`src/rtl/imem_loader.sv`:
```
// imem_loader: byte-stream program loader writing little-endian words into instruction memory
module imem_loader #(
    parameter int RegBits  = 32,
    parameter int AddrBits = 15
) (
    input  logic                clk_i,
    input  logic                rst_ni,
    input  logic                start_i,
    input  logic                byte_valid_i,
    input  logic [7:0]          byte_i,
    output logic                byte_ready_o,
    output logic                we_o,
    output logic [AddrBits-1:0] wa_o,
    output logic [RegBits-1:0]  wd_o,
    output logic                busy_o,
    output logic                hold_cpu_o,
    output logic                done_o,
    output logic                error_o
);
    localparam int BPW = RegBits / 8;

    typedef enum logic [2:0] {IDLE, LEN, DATA, CSUM, DONE, ERR} state_t;

    state_t              state_q, state_d;
    logic [7:0]          cnt_q, acc_q;
    logic [31:0]         n_q, n_full;
    logic [AddrBits:0]   addr_q;
    logic [RegBits-1:0]  asm_q, asm_d;
    logic                accept, start_ok, word_end, last_word, over;

    if (BPW == 1) begin : g_one
        assign asm_d = byte_i;
    end else begin : g_multi
        assign asm_d = {byte_i, asm_q[RegBits-1:8]};
    end

    assign busy_o       = state_q inside {LEN, DATA, CSUM};
    assign byte_ready_o = busy_o;
    assign hold_cpu_o   = busy_o;
    assign done_o       = state_q == DONE;
    assign error_o      = state_q == ERR;
    assign accept       = byte_valid_i && byte_ready_o;
    assign start_ok     = start_i && (state_q inside {IDLE, DONE, ERR});
    assign n_full       = {byte_i, n_q[31:8]};
    assign over         = {1'b0, n_full} > (33'd1 << AddrBits);
    assign word_end     = cnt_q == 8'(BPW - 1);
    // address counter is one bit wider so a full-memory image can be counted
    assign last_word    = 32'(addr_q) + 32'd1 == n_q;

    always_comb begin
        state_d = state_q;
        case (state_q)
            IDLE, DONE, ERR: state_d = start_i ? LEN : state_q;
            LEN:  if (accept && cnt_q == 8'd3) state_d = over ? ERR : (n_full == '0 ? CSUM : DATA);
            DATA: if (accept && word_end && last_word) state_d = CSUM;
            CSUM: if (accept) state_d = byte_i == acc_q ? DONE : ERR;
            default: state_d = IDLE;
        endcase
    end

    always_ff @(posedge clk_i) begin
        if (!rst_ni) state_q <= IDLE;
        else         state_q <= state_d;
    end

    always_ff @(posedge clk_i) begin
        if (!rst_ni) begin
            cnt_q  <= '0;
            acc_q  <= '0;
            n_q    <= '0;
            addr_q <= '0;
            asm_q  <= '0;
            we_o   <= 1'b0;
            wa_o   <= '0;
            wd_o   <= '0;
        end else begin
            we_o <= 1'b0;
            if (start_ok) begin
                cnt_q  <= '0;
                acc_q  <= '0;
                n_q    <= '0;
                addr_q <= '0;
            end else if (accept && state_q == LEN) begin
                n_q   <= n_full;
                cnt_q <= cnt_q == 8'd3 ? '0 : cnt_q + 8'd1;
            end else if (accept && state_q == DATA) begin
                asm_q <= asm_d;
                acc_q <= acc_q + byte_i;
                cnt_q <= word_end ? '0 : cnt_q + 8'd1;
                if (word_end) begin
                    we_o   <= 1'b1;
                    wa_o   <= addr_q[AddrBits-1:0];
                    wd_o   <= asm_d;
                    addr_q <= addr_q + 1'b1;
                end
            end
        end
    end
endmodule

```
`config.mk`:
```
export PLATFORM = ihp-sg13g2
export DESIGN_NAME = imem_loader
export DESIGN_NICKNAME = d
export VERILOG_FILES = /design/src/rtl/imem_loader.sv
export SDC_FILE = /design/constraint.sdc
export NUM_CORES = 1
export LEC_CHECK = 0
export BUFFER_PORTS_ARGS = -buffer_cell sg13g2_buf_2
export CAP_MARGIN = 20
export CORE_ASPECT_RATIO = 0.5
export CORE_MARGIN = 22
export CORE_UTILIZATION = 40
export CTS_CLUSTER_DIAMETER = 50
export DETAILED_ROUTE_END_ITERATION = 12
export SYNTH_ARGS = -nofsm -noshare
export SYNTH_HDL_FRONTEND = slang
export SYNTH_SLANG_ARGS = --single-unit
```
`constraint.sdc`:
```
create_clock -name clk_i -period 1.73 [get_ports clk_i]
set_input_delay 0.173 -clock clk_i [delete_from_list [all_inputs] [get_ports clk_i]]
set_output_delay 0.173 -clock clk_i [all_outputs]
set_load 0.02 [all_outputs]
```
======== Word-level counts from Yosys, hierarchy flattened ========
Cells that the tools add are included.
word-level totals
  flip-flop bits (word level) ............. 147
  bits of input ports ..................... 12
  output and inout bits ................... 53
  word-level logic and storage cells ...... 61
operators by class
  add/sub/neg operators ................... 4
  order comparisons ....................... 1
  equality and inequality tests ........... 12
  multiplexer cells ....................... 12
  bitwise logic cells ..................... 4
  reduce and logical (&&, ||, !) cells .... 19
operators with widths
  kind                     count
  $eq A17 B32 Y1           1
  $gt A32 B16 Y1 const B   1
  $logic_not A32 Y1        1
  $mux W8                  3
  $add A16 B1 Y17 const B  1
  $add A16 B1 Y16 const B  1
  $mux W3                  5
  $pmux W3 S4              1
  $add A8 B1 Y8 const B    1
  $add A8 B8 Y8            1
  $eq A8 B2 Y1 const B     1
  $eq A8 B8 Y1             1
  $reduce_and A4 Y1        2
  $eq A3 B2 Y1 const B     2
  $eq A3 B3 Y1 const B     2
  $logic_and A1 B1 Y1      6
  $reduce_and A3 Y1        2
  $reduce_bool A3 Y1       2
  $ne A2 B1 Y1 const B     2
  $ne A2 B2 Y1 const B     2
  $not A1 Y1               4
  $reduce_or A4 Y1         1
  $eq A3 B1 Y1 const B     1
  $logic_not A3 Y1         1
  other kinds (5)          7

======== Depth between registers and ports, before layout ========
Gate-level depths: netlist of the first run.
  word-level depth ........................ 7
  depth in mapped cells ................... 9
  mapped depth without buffers ............ 7

======== Least setup slack after synthesis of the first run ========
Ideal clock, no wire load.
  path type ............................... register to register
  from .................................... register addr_q[6]
  to ...................................... register state_q[2]
  setup time .............................. 0.118 ns
  data arrival time ....................... 1.358 ns
  required time ........................... 1.612 ns
  path slack .............................. 0.254 ns
  stages on the path, launching flop included .. 9
  path buffers ............................ 1
  period minus slack after synthesis ...... 1.476 ns
  cells stage by stage .................... dfrbpq_1 buf_8 nand4_1 nor4_2 and2_2 nand4_1 a221oi_1 a21oi_2 mux2_1
on the way
  cells in the longest elaborated chain, start to end .. 5
ends and longest elaborated chain
  element                             line  RTL
  start: declaration                  27    logic [AddrBits:0] addr_q;
  start signal: assignment            94    addr_q <= addr_q + 1'b1;
  $add A16 B1 Y17                     48    assign last_word = 32'(addr_q) + 32'd1 == n_q;
  $eq A17 B32 Y1                      48
  $logic_and A1 B1 Y1                 55    DATA: if (accept && word_end && last_word) state_d = CSUM;
  $ne A2 B1 Y1 (no source line)       -
  $reduce_and A4 Y1 (no source line)  -
  end signal: assignment              63    else state_q <= state_d;
  end: declaration                    24    state_t state_q, state_d;
Every way passes these cells.
A chain may end at the register's enable or synchronous reset.

======== Final worst setup path of the first run ========
  from .................................... register state_q[1]
  to ...................................... register wa_o[13]
on the way
  cells in the longest elaborated chain, start to end .. 6
  elaborated cells on any way between the ends .. 15
  those cells by class .................... eq/ne (5); bitwise (2); reduce/logical (8)
ends and longest elaborated chain
  element                                     line    RTL
  $eq A3 B1 Y1, or another cell as far along  37, 83
  $reduce_bool A3 Y1                          37      assign busy_o = state_q inside {LEN, DATA, CSUM};
  $logic_and A1 B1 Y1                         42      assign accept = byte_valid_i && byte_ready_o;
  $logic_and A1 B1 Y1                         83      end else if (accept && state_q == LEN) begin
  $not A1 Y1 (no source line)                 -
  $reduce_and A4 Y1 (no source line) *        -
  end signal: assignment                      92      wa_o <= addr_q[AddrBits-1:0];
  end: declaration                            13      output logic [AddrBits-1:0] wa_o,
Mark *: on every way between the ends. The rest lies on a longest branch, timed or not.

==> results of run 1 <==
[stage by stage]
stage	total power (uW)	std cells	setup slack [ns]
after detailed placement	4613	1047	0.1238
after floorplan	4550	971	0.2542
after global placement	4611	1047	0.1663
final	8532	1111	0.1408
after CTS	8571	1109	0.09925
after global routing	8760	1111	0.005259
[flip-flops by register name (all words and copies together) (netlist names)]
name     cells
addr_q      16
wa_o        15
we_o         1
n_q         32
cnt_q        8
wd_o        32
asm_q       24
acc_q        8
state_q      3
[power by group]
group	internal (uW)	total [uW]	switching, uW
logic	56.7	213	156
clock network	2760	3940	1180
registers	4370	4380	7.75
total	7180	8530	1350
[cell type report]
| class | instances | area (um^2) |
|---|---|---|
| timing repair buffer | 164 | 1350 |
| multi-input combinational | 593 | 5590 |
| sequential | 139 | 6809 |
| fill | 1840 | 15560 |
| clock inverter | 11 | 59.88 |
| tie | 139 | 1009 |
| clock buffer | 49 | 1504 |
| inverter | 16 | 87.09 |
[cells by family (layout without fill, tap and decap cells)]
group / count (synthesis) / after routing
XOR/XNOR: 57 / 57
buffers and inverters: 100 / 240
AND/OR/NAND/NOR: 334 / 334
AO/OA/AOI/OAI: 193 / 193
other: 1 / 139
flip-flops: 139 / 139
multiplexers: 9 / 9
[per-layer routing]
metal   vias to the layer above  track usage (%)
Metal2                     2714            16.67
Metal1                     3309                -
Metal4                        0                0
Metal3                       77            10.31
Metal5                        -                0
[cells in the final DEF (no fill, tap or decap), types with 3 or more instances in the layout]
cell           Yosys  routed
nand2_1          175     175
dfrbpq_1         139     139
tiehi              1     139
a21oi_1          113     113
buf_1             73      88
buf_2              5      73
o21ai_1           65      65
nor2_1            45      45
buf_8              3      33
xnor2_1           29      29
xor2_1            28      28
inv_1             16      27
nand3_1           19      19
nor3_1            18      18
buf_16             0      16
nand4_1           14      14
nor4_1            14      13
and2_1             9       9
or2_1              9       9
mux2_1             9       9
a21o_1             8       8
nand2b_1           7       7
and3_1             6       6
and4_1             5       5
nand3b_1           4       4
a221oi_1           3       3
or3_1              3       3
a22oi_1            3       3
dlygate4sd3_1      0       3
[worst paths after layout]
path	from	to	slack, ns	depth (start not counted)
worst max register to register	state_q[1]	wa_o[13]	0.14	7
worst min-delay path	byte_i[2]	wd_o[26]	0.03	3
worst min register to register	asm_q[12]	wd_o[4]	0.30	2
worst max-delay path	state_q[1]	wa_o[13]	0.14	7
[worst max-delay path: stages, from the launching register on]
cell      delay [ns]
dfrbpq_1        0.19
buf_1           0.17
nand3_1         0.27
buf_1           0.22
buf_1           0.20
buf_1           0.19
o21ai_1         0.15
a21oi_1         0.08
[what timing repair did]
action,CTS,global route
hold buffers,2,1
gates resized for setup,0,2
setup buffers,0,1
endpoints found under the setup margin,0,18
hold endpoints to repair,2,1
==> out/metrics.csv, run 1 <==
metric,value,unit
ir_drop,0.006525,V
synth_top_area_share,51.69,%
grt_antenna_before_repair,0,
powerDensity,519.9,mW/mm^2
finalSetupViolCount,0,
slew_violations,0,
max_freq,0.6293,GHz
metal4_length,316,um
synthMuxAreaShare,1.240,%
grt_pass1_vias,6415,
worst-path-max-fanout,8,
critPathCaptureType,flop,
io_pins,65,
dpl.hpwl,19130,um
synthTopCellsByCount,"175 x nand2_1, 139 x dfrbpq_1, 113 x a21oi_1, 73 x buf_1, 65 x o21ai_1",
min_period,1.589,ns
synth-simple-area-share,21.12,%
highest_layer,Metal4,
gp_congestion,0.4592,
cts_tree,done,
yosysWarnings,1,
clkSinkCount,139,
synth.avg_cell_area,15.81,um^2
ys_ff_latch,139,
cp.required,1.97,ns
fin_crit_sh,91.86,%
cts_max_path_buffers,3,
synth_area_leader_cell,dfrbpq_1,
antenna_cells,0,
nWellTaps,0,
fin_hold_ws,0.02857,ns
placed_area,0.01478,mm^2
drv_fanout,1,
arrival,1.83,ns
wl_metal3,10740,um
synth-main-ff-cell,dfrbpq_1,
synth.area.top_cells,"dfrbpq_1 52%, nand2_1 9.6%, a21oi_1 7.8%",
clk_latency,0.38,ns
synth_area,0.01317,mm^2
wl_metal2,14070,um
die_x,300.6,um
start_kind,flop,
finalNetCount,1114,
slew_headroom,83.51,%
synthCells,833,
synth_xor_area_share,6.281,%
worstSetupPathType,reg -> reg,
synth_compound_area_share,13.72,%
path_clk_slew,0.03,ns
drive_gt1_share,11.43,%
vias,6100,
worst_pin_slew,0.4135,ns
core,0.03197,mm^2
portBuffers,64,
design.die.area,0.05181,mm^2
grt_max_degree,17,
die_height,172.3,um
areaGrowthSynthToFinish,24.57,%
track_usage,6.550,%
violations,fanout limit,
wl_per_cell,22.62,um
drcViolationCount,0,
rows,33,
grt_first_pass_wirelength,40390,um
tns,0,ns
cap_violations,0,
root_buffer,buf_8,
start_util,41.20,%
rsz0062_at_grt,no,
hold_viol_final,0,
via_per_inst,5.491,
status,finished with violations,
p_leak,1.056,uW
synth.most_common_cell,nand2_1,
finClkSkew,0.01639,ns
drtIter0Drc,151,
antenna_left,0,
synth_comb_area_leader,simple AND/OR/NAND/NOR gates,
overflow,0,
htreeDepth,5,
post-route-util,51.32,%
wirelength,25130,um
first_pass_iters,4,
cts_inserted_buffers,49,
ys_seq_area_share,51.69,%
min_path_type,in -> reg,
ys_types,34,
postLayoutCellArea,0.01641,mm^2
Power figures use the tool's default switching activity.
==> run 2, diff against run 1 <==
Settings changed: HOLD_SLACK_MARGIN set to 0.08.
==> out/metrics.csv, run 2 (synthesis gave the netlist of run 1 again) <==
metric,value,unit,change
drive_gt1_share,11.37,%,-0.061 points
postLayoutCellArea,0.01651,mm^2,+0.60%
path_clk_slew,0.02,ns,about the same
cts_max_path_buffers,3,,unchanged
wirelength,25260,um,+0.52%
arrival,1.83,ns,about the same
cts_inserted_buffers,49,,unchanged
areaGrowthSynthToFinish,25.32,%,
worst_pin_slew,0.4051,ns,-0.008377 ns
start_util,41.20,%,unchanged
metal4_length,428,um,+35%
worstSetupPathType,reg -> reg,,
drcViolationCount,0,,unchanged
fin_hold_ws,0.09871,ns,+0.07014 ns
slew_headroom,83.84,%,+0.33 points
vias,6140,,+0.66%
min_period,1.592,ns,+0.003194 ns
p_leak,1.052,uW,-0.37%
clkSinkCount,139,,unchanged
nFillCells,1831,,-0.49%
slew_violations,0,,unchanged
die_x,300.6,um,unchanged
finalNetCount,1120,,+0.54%
drtIter0Drc,152,,+0.66%
cp.required,1.97,ns,about the same
pre_cts_slack,0.1238,ns,unchanged
worst_slack,0.1376,ns,-0.003194 ns
die_height,172.3,um,unchanged
start_kind,flop,,
status,finished with violations,,
root_buffer,buf_8,,
ir_drop,0.006525,V,about the same
p_total,8540,uW,about the same
clk_latency,0.38,ns,about the same
path_cells,buf_1 > nand3_1 > buf_1 > buf_1 > buf_1 > o21ai_1 > a21oi_1,,
max_freq,0.6280,GHz,-0.20%
io_pins,65,,unchanged
worst_path_most_repeated_cell,buf_1,,
crit_path_max_incr_delay,0.27,ns,about the same
fin_crit_sh,92.04,%,+0.18 points
grt_first_pass_wirelength,40560,um,+0.41%
cap_violations,0,,unchanged
antenna_cells,0,,unchanged
wl_metal3,10750,um,+0.10%
powerDensity,517.4,mW/mm^2,-0.50%
rsz0062_at_grt,no,,
antenna_left,0,,unchanged
nWellTaps,0,,unchanged
portBuffers,64,,unchanged
top_regs,"n_q: 32 flops, wd_o: 32 flops, asm_q: 24 flops",,
design.die.area,0.05181,mm^2,unchanged
via_per_inst,5.497,,+0.12%
cts_tree,done,,
hold_viol_final,0,,unchanged
grt_antenna_before_repair,0,,unchanged
grt_max_degree,17,,unchanged
gp_congestion,0.4592,,unchanged
mostFrequentLayoutCells,"175 x nand2_1, 139 x dfrbpq_1, 139 x tiehi",,
violations,fanout limit,,
htreeDepth,5,,unchanged
grt_pass1_vias,6446,,+0.48%
placed_area,0.01478,mm^2,unchanged
critPathCaptureType,flop,,
track_usage,6.578,%,+0.028 points
worst-path-max-fanout,8,,unchanged
wl_metal2,14080,um,about the same
dpl.hpwl,19130,um,unchanged
finalSetupViolCount,0,,unchanged
min_path_type,in -> reg,,
tns,0,ns,unchanged
wl_per_cell,22.61,um,about the same
cpLargestDelayFamily,buffers and inverters,,
core,0.03197,mm^2,unchanged
finClkSkew,0.01571,ns,-0.0006815 ns
layout_commonest_cell,nand2_1,,
drv_fanout,1,,unchanged
rows,33,,unchanged
first_pass_iters,4,,unchanged
overflow,0,,unchanged
critPathSlowestCell,nand3_1,,
crit_buf_inv,4,,unchanged
run 2: cell types whose count changed in the layout (fill, tap and decap cells not counted), sizes merged:
cell / delta
dlygate4sd3: +6
run 2: area by class of cell:
type                       instances  area [um^2]  share of cell area, %
sequential                       139         6809                  41.25
clock inverter                    11        59.88                 0.3627
timing repair buffer             170         1448                  8.771
clock buffer                      49         1504                  9.112
multi-input combinational        593         5590                  33.86
tie                              139         1009                  6.111
inverter                          16        87.09                 0.5276
run 2: through the flow:
| step | util, % | instances |
|---|---|---|
| 6_report | 51.63 | 1117 |
| 2_1_floorplan | - | 971 |
| 3_3_place_gp | 46.22 | 1047 |
| 4_1_cts | 51.57 | 1116 |
| 5_1_grt | 51.63 | 1117 |
| 3_5_place_dp | 46.22 | 1047 |
run 2: worst paths after layout:
kind                                   start    endpoint  slack, ns  cells past startpoint
worst min register to register     asm_q[12]     wd_o[4]       0.30                      2
worst min-delay path            byte_valid_i  state_q[1]        0.1                      3
worst max-delay path              state_q[1]    wa_o[13]       0.14                      7
worst max register to register    state_q[1]    wa_o[13]       0.14                      7
run 2: where the power goes:
group	switching, uW	internal, uW	total (uW)
combinational	158	63.9	222
sequential	7.69	4370	4380
clock	1180	2760	3940
total	1350	7190	8540
run 2: per-layer routing:
metal | part of all wire (%) | GRT usage, % | vias up
Metal1 | - | - | 3322
Metal2 | 56 | 16.75 | 2725
Metal3 | 43 | 10.34 | 93
Metal4 | 1.7 | 0 | 0
Metal5 | 0 | 0 | -
run 2: timing repair:
action	4_1_cts	5_1_grt
setup buffers	0	1
resized for setup	0	2
endpoints found under the hold margin	16	0
hold buffers	9	0
endpoints found under the setup margin	0	18
run 2: worst reg2reg max path, delay by kind of cell, from the launching register on:
family / cells / stage delay [ns]
simple gates: 1 / 0.27
flops: 1 / 0.19
compound gates: 2 / 0.23
buf+inv: 4 / 0.78
==> run 3, diff against run 2 <==
Settings changed: CTS_BUF_LIST set to sg13g2_buf_4 sg13g2_buf_8.
==> out/metrics.csv, run 3 (synthesis gave the netlist of run 1 again) <==
metric,value,unit,change
min_path_type,in -> reg,,
slew_violations,0,,unchanged
vias,6165,,+0.41%
power_frac_clock,40.8,%,-5.4 points
clkSinkCount,139,,unchanged
wl_metal2,13970,um,-0.77%
root_buffer,buf_8,,
worst-path-max-fanout,3,,-5
cts_max_path_buffers,3,,unchanged
wl_per_cell,22.53,um,-0.38%
start_util,41.20,%,unchanged
io_pins,65,,unchanged
placed_area,0.01478,mm^2,unchanged
path_clk_slew,0.03,ns,about the same
status,finished with violations,,
first_pass_iters,4,,unchanged
slew_headroom,82.67,%,-1.2 points
p_int,6511,uW,-9.4%
mostFrequentLayoutCells,"175 x nand2_1, 139 x dfrbpq_1, 139 x tiehi",,
ir_drop,0.008013,V,+23%
clk_latency,0.30,ns,-0.08 ns
metal4_length,360,um,-16%
cts_tree,done,,
antenna_left,0,,unchanged
crit_start,addr_q[6],,
hold_viol_final,0,,unchanged
via_per_inst,5.539,,+0.77%
tns,0,ns,unchanged
finClkSkew,0.004543,ns,-0.01116 ns
worstSetupPathType,reg -> reg,,
grt_antenna_before_repair,0,,unchanged
grt_first_pass_wirelength,40310,um,-0.62%
top_regs,"n_q: 32 flops, wd_o: 32 flops, asm_q: 24 flops",,
cap_violations,0,,unchanged
drv_fanout,1,,unchanged
layout_commonest_cell,nand2_1,,
antenna_cells,0,,unchanged
min_period,1.661,ns,+0.06838 ns
nWellTaps,0,,unchanged
drtIter0Drc,172,,+13%
cts_inserted_buffers,49,,unchanged
fin_crit_sh,96.00,%,+4.0 points
htreeDepth,5,,unchanged
grt_max_degree,17,,unchanged
max_freq,0.6021,GHz,-4.1%
worst_pin_slew,0.4345,ns,+0.02940 ns
r2r_end,state_q[2],,
rows,33,,unchanged
start_kind,flop,,
drive_gt1_share,11.41,%,+0.041 points
dpl.hpwl,19130,um,unchanged
reg2reg_setup_slack,0.07,ns,-0.07 ns
seqPwrFrac,56.5,%,+5.3 points
track_usage,6.509,%,-0.069 points
p_leak,1.063,uW,+1.1%
switching_share,15.89,%,+0.090 points
comb_power_share,2.7,%,about the same
die_height,172.3,um,unchanged
postLayoutCellArea,0.01606,mm^2,-2.7%
rsz0062_at_grt,no,,
powerDensity,482.0,mW/mm^2,-6.8%
areaGrowthSynthToFinish,21.94,%,
cp.required,1.91,ns,-0.06 ns
finalSetupViolCount,0,,unchanged
overflow,0,,unchanged
worstReg2RegStart,addr_q[6],,
p_sw,1230,uW,-8.8%
crit_path_end,state_q[2],,
grt_pass1_vias,6425,,-0.33%
die_x,300.6,um,unchanged
rr_worst_depth,8,,+1
wl_metal3,10740,um,about the same
violations,fanout limit,,
finalNetCount,1116,,-0.36%
critPathCaptureType,flop,,
design.die.area,0.05181,mm^2,unchanged
portBuffers,64,,unchanged
drcViolationCount,0,,unchanged
arrival,1.84,ns,about the same
core,0.03197,mm^2,unchanged
wirelength,25070,um,-0.73%
gp_congestion,0.4592,,unchanged
-- run 3: power by group through the flow --
stage | registers [uW] | clock network [uW] | logic [uW]
after floorplan | 4410 | 0 | 145
after global placement | 4410 | 0 | 201
after detailed placement | 4410 | 0 | 202
after CTS | 4370 | 3190 | 206
after global routing | 4370 | 3340 | 239
final | 4380 | 3160 | 211
-- run 3: critical path: stages (launching register included) --
cell      delay (ns)
dfrbpq_1        0.18
nand4_1         0.23
buf_1           0.14
nor4_1          0.22
mux2_1          0.22
a22oi_1         0.12
and4_1          0.21
a21oi_2         0.09
mux2_1          0.14
-- run 3: layout make-up --
cell class | count | area, um^2
multi-input cells | 593 | 5579
inverters | 16 | 87.09
tie cells | 139 | 1009
fillers | 1883 | 15910
flip-flops and latches | 139 | 6809
clock inverters | 11 | 59.88
clock buffers | 49 | 1156
repair buffers | 166 | 1363
-- run 3: through the flow --
step           power [uW]  hold slack (ns)  setup slack, ns  cells  utilization [%]
2_1_floorplan        4550           0.2721           0.2542    971                -
3_3_place_gp         4611           0.2873           0.1663   1047            46.22
3_5_place_dp         4613           0.2917           0.1238   1047            46.22
4_1_cts              7774          0.09113           0.1004   1109            50.12
5_1_grt              7952          0.09118          0.01701   1113            50.24
6_report             7742           0.1065          0.06926   1113            50.24
-- run 3: layer usage --
layer	part of all wire (%)	vias to the layer above	track usage [%]
Metal3	43	91	10.24
Metal4	1.4	2	0
Metal1	-	3314	-
Metal5	0.0040	-	0
Metal2	56	2758	16.57
-- run 3: repair_timing --
item                                    in CTS  in global routing
hold endpoints to repair                     3                  0
gates resized for setup                      0                  1
endpoints found under the setup margin       0                 25
hold buffers                                 2                  0
setup buffers                                0                  4
-- run 3: worst min path at each step --
stage / start / endpoint / depth (start not counted)
2_1_floorplan: rst_ni / state_q[1] / 1
3_3_place_gp: asm_q[8] / wd_o[0] / 2
3_5_place_dp: asm_q[12] / wd_o[4] / 2
4_1_cts: byte_i[5] / n_q[29] / 3
5_1_grt: byte_i[3] / wd_o[27] / 3
6_report: byte_i[7] / n_q[31] / 3
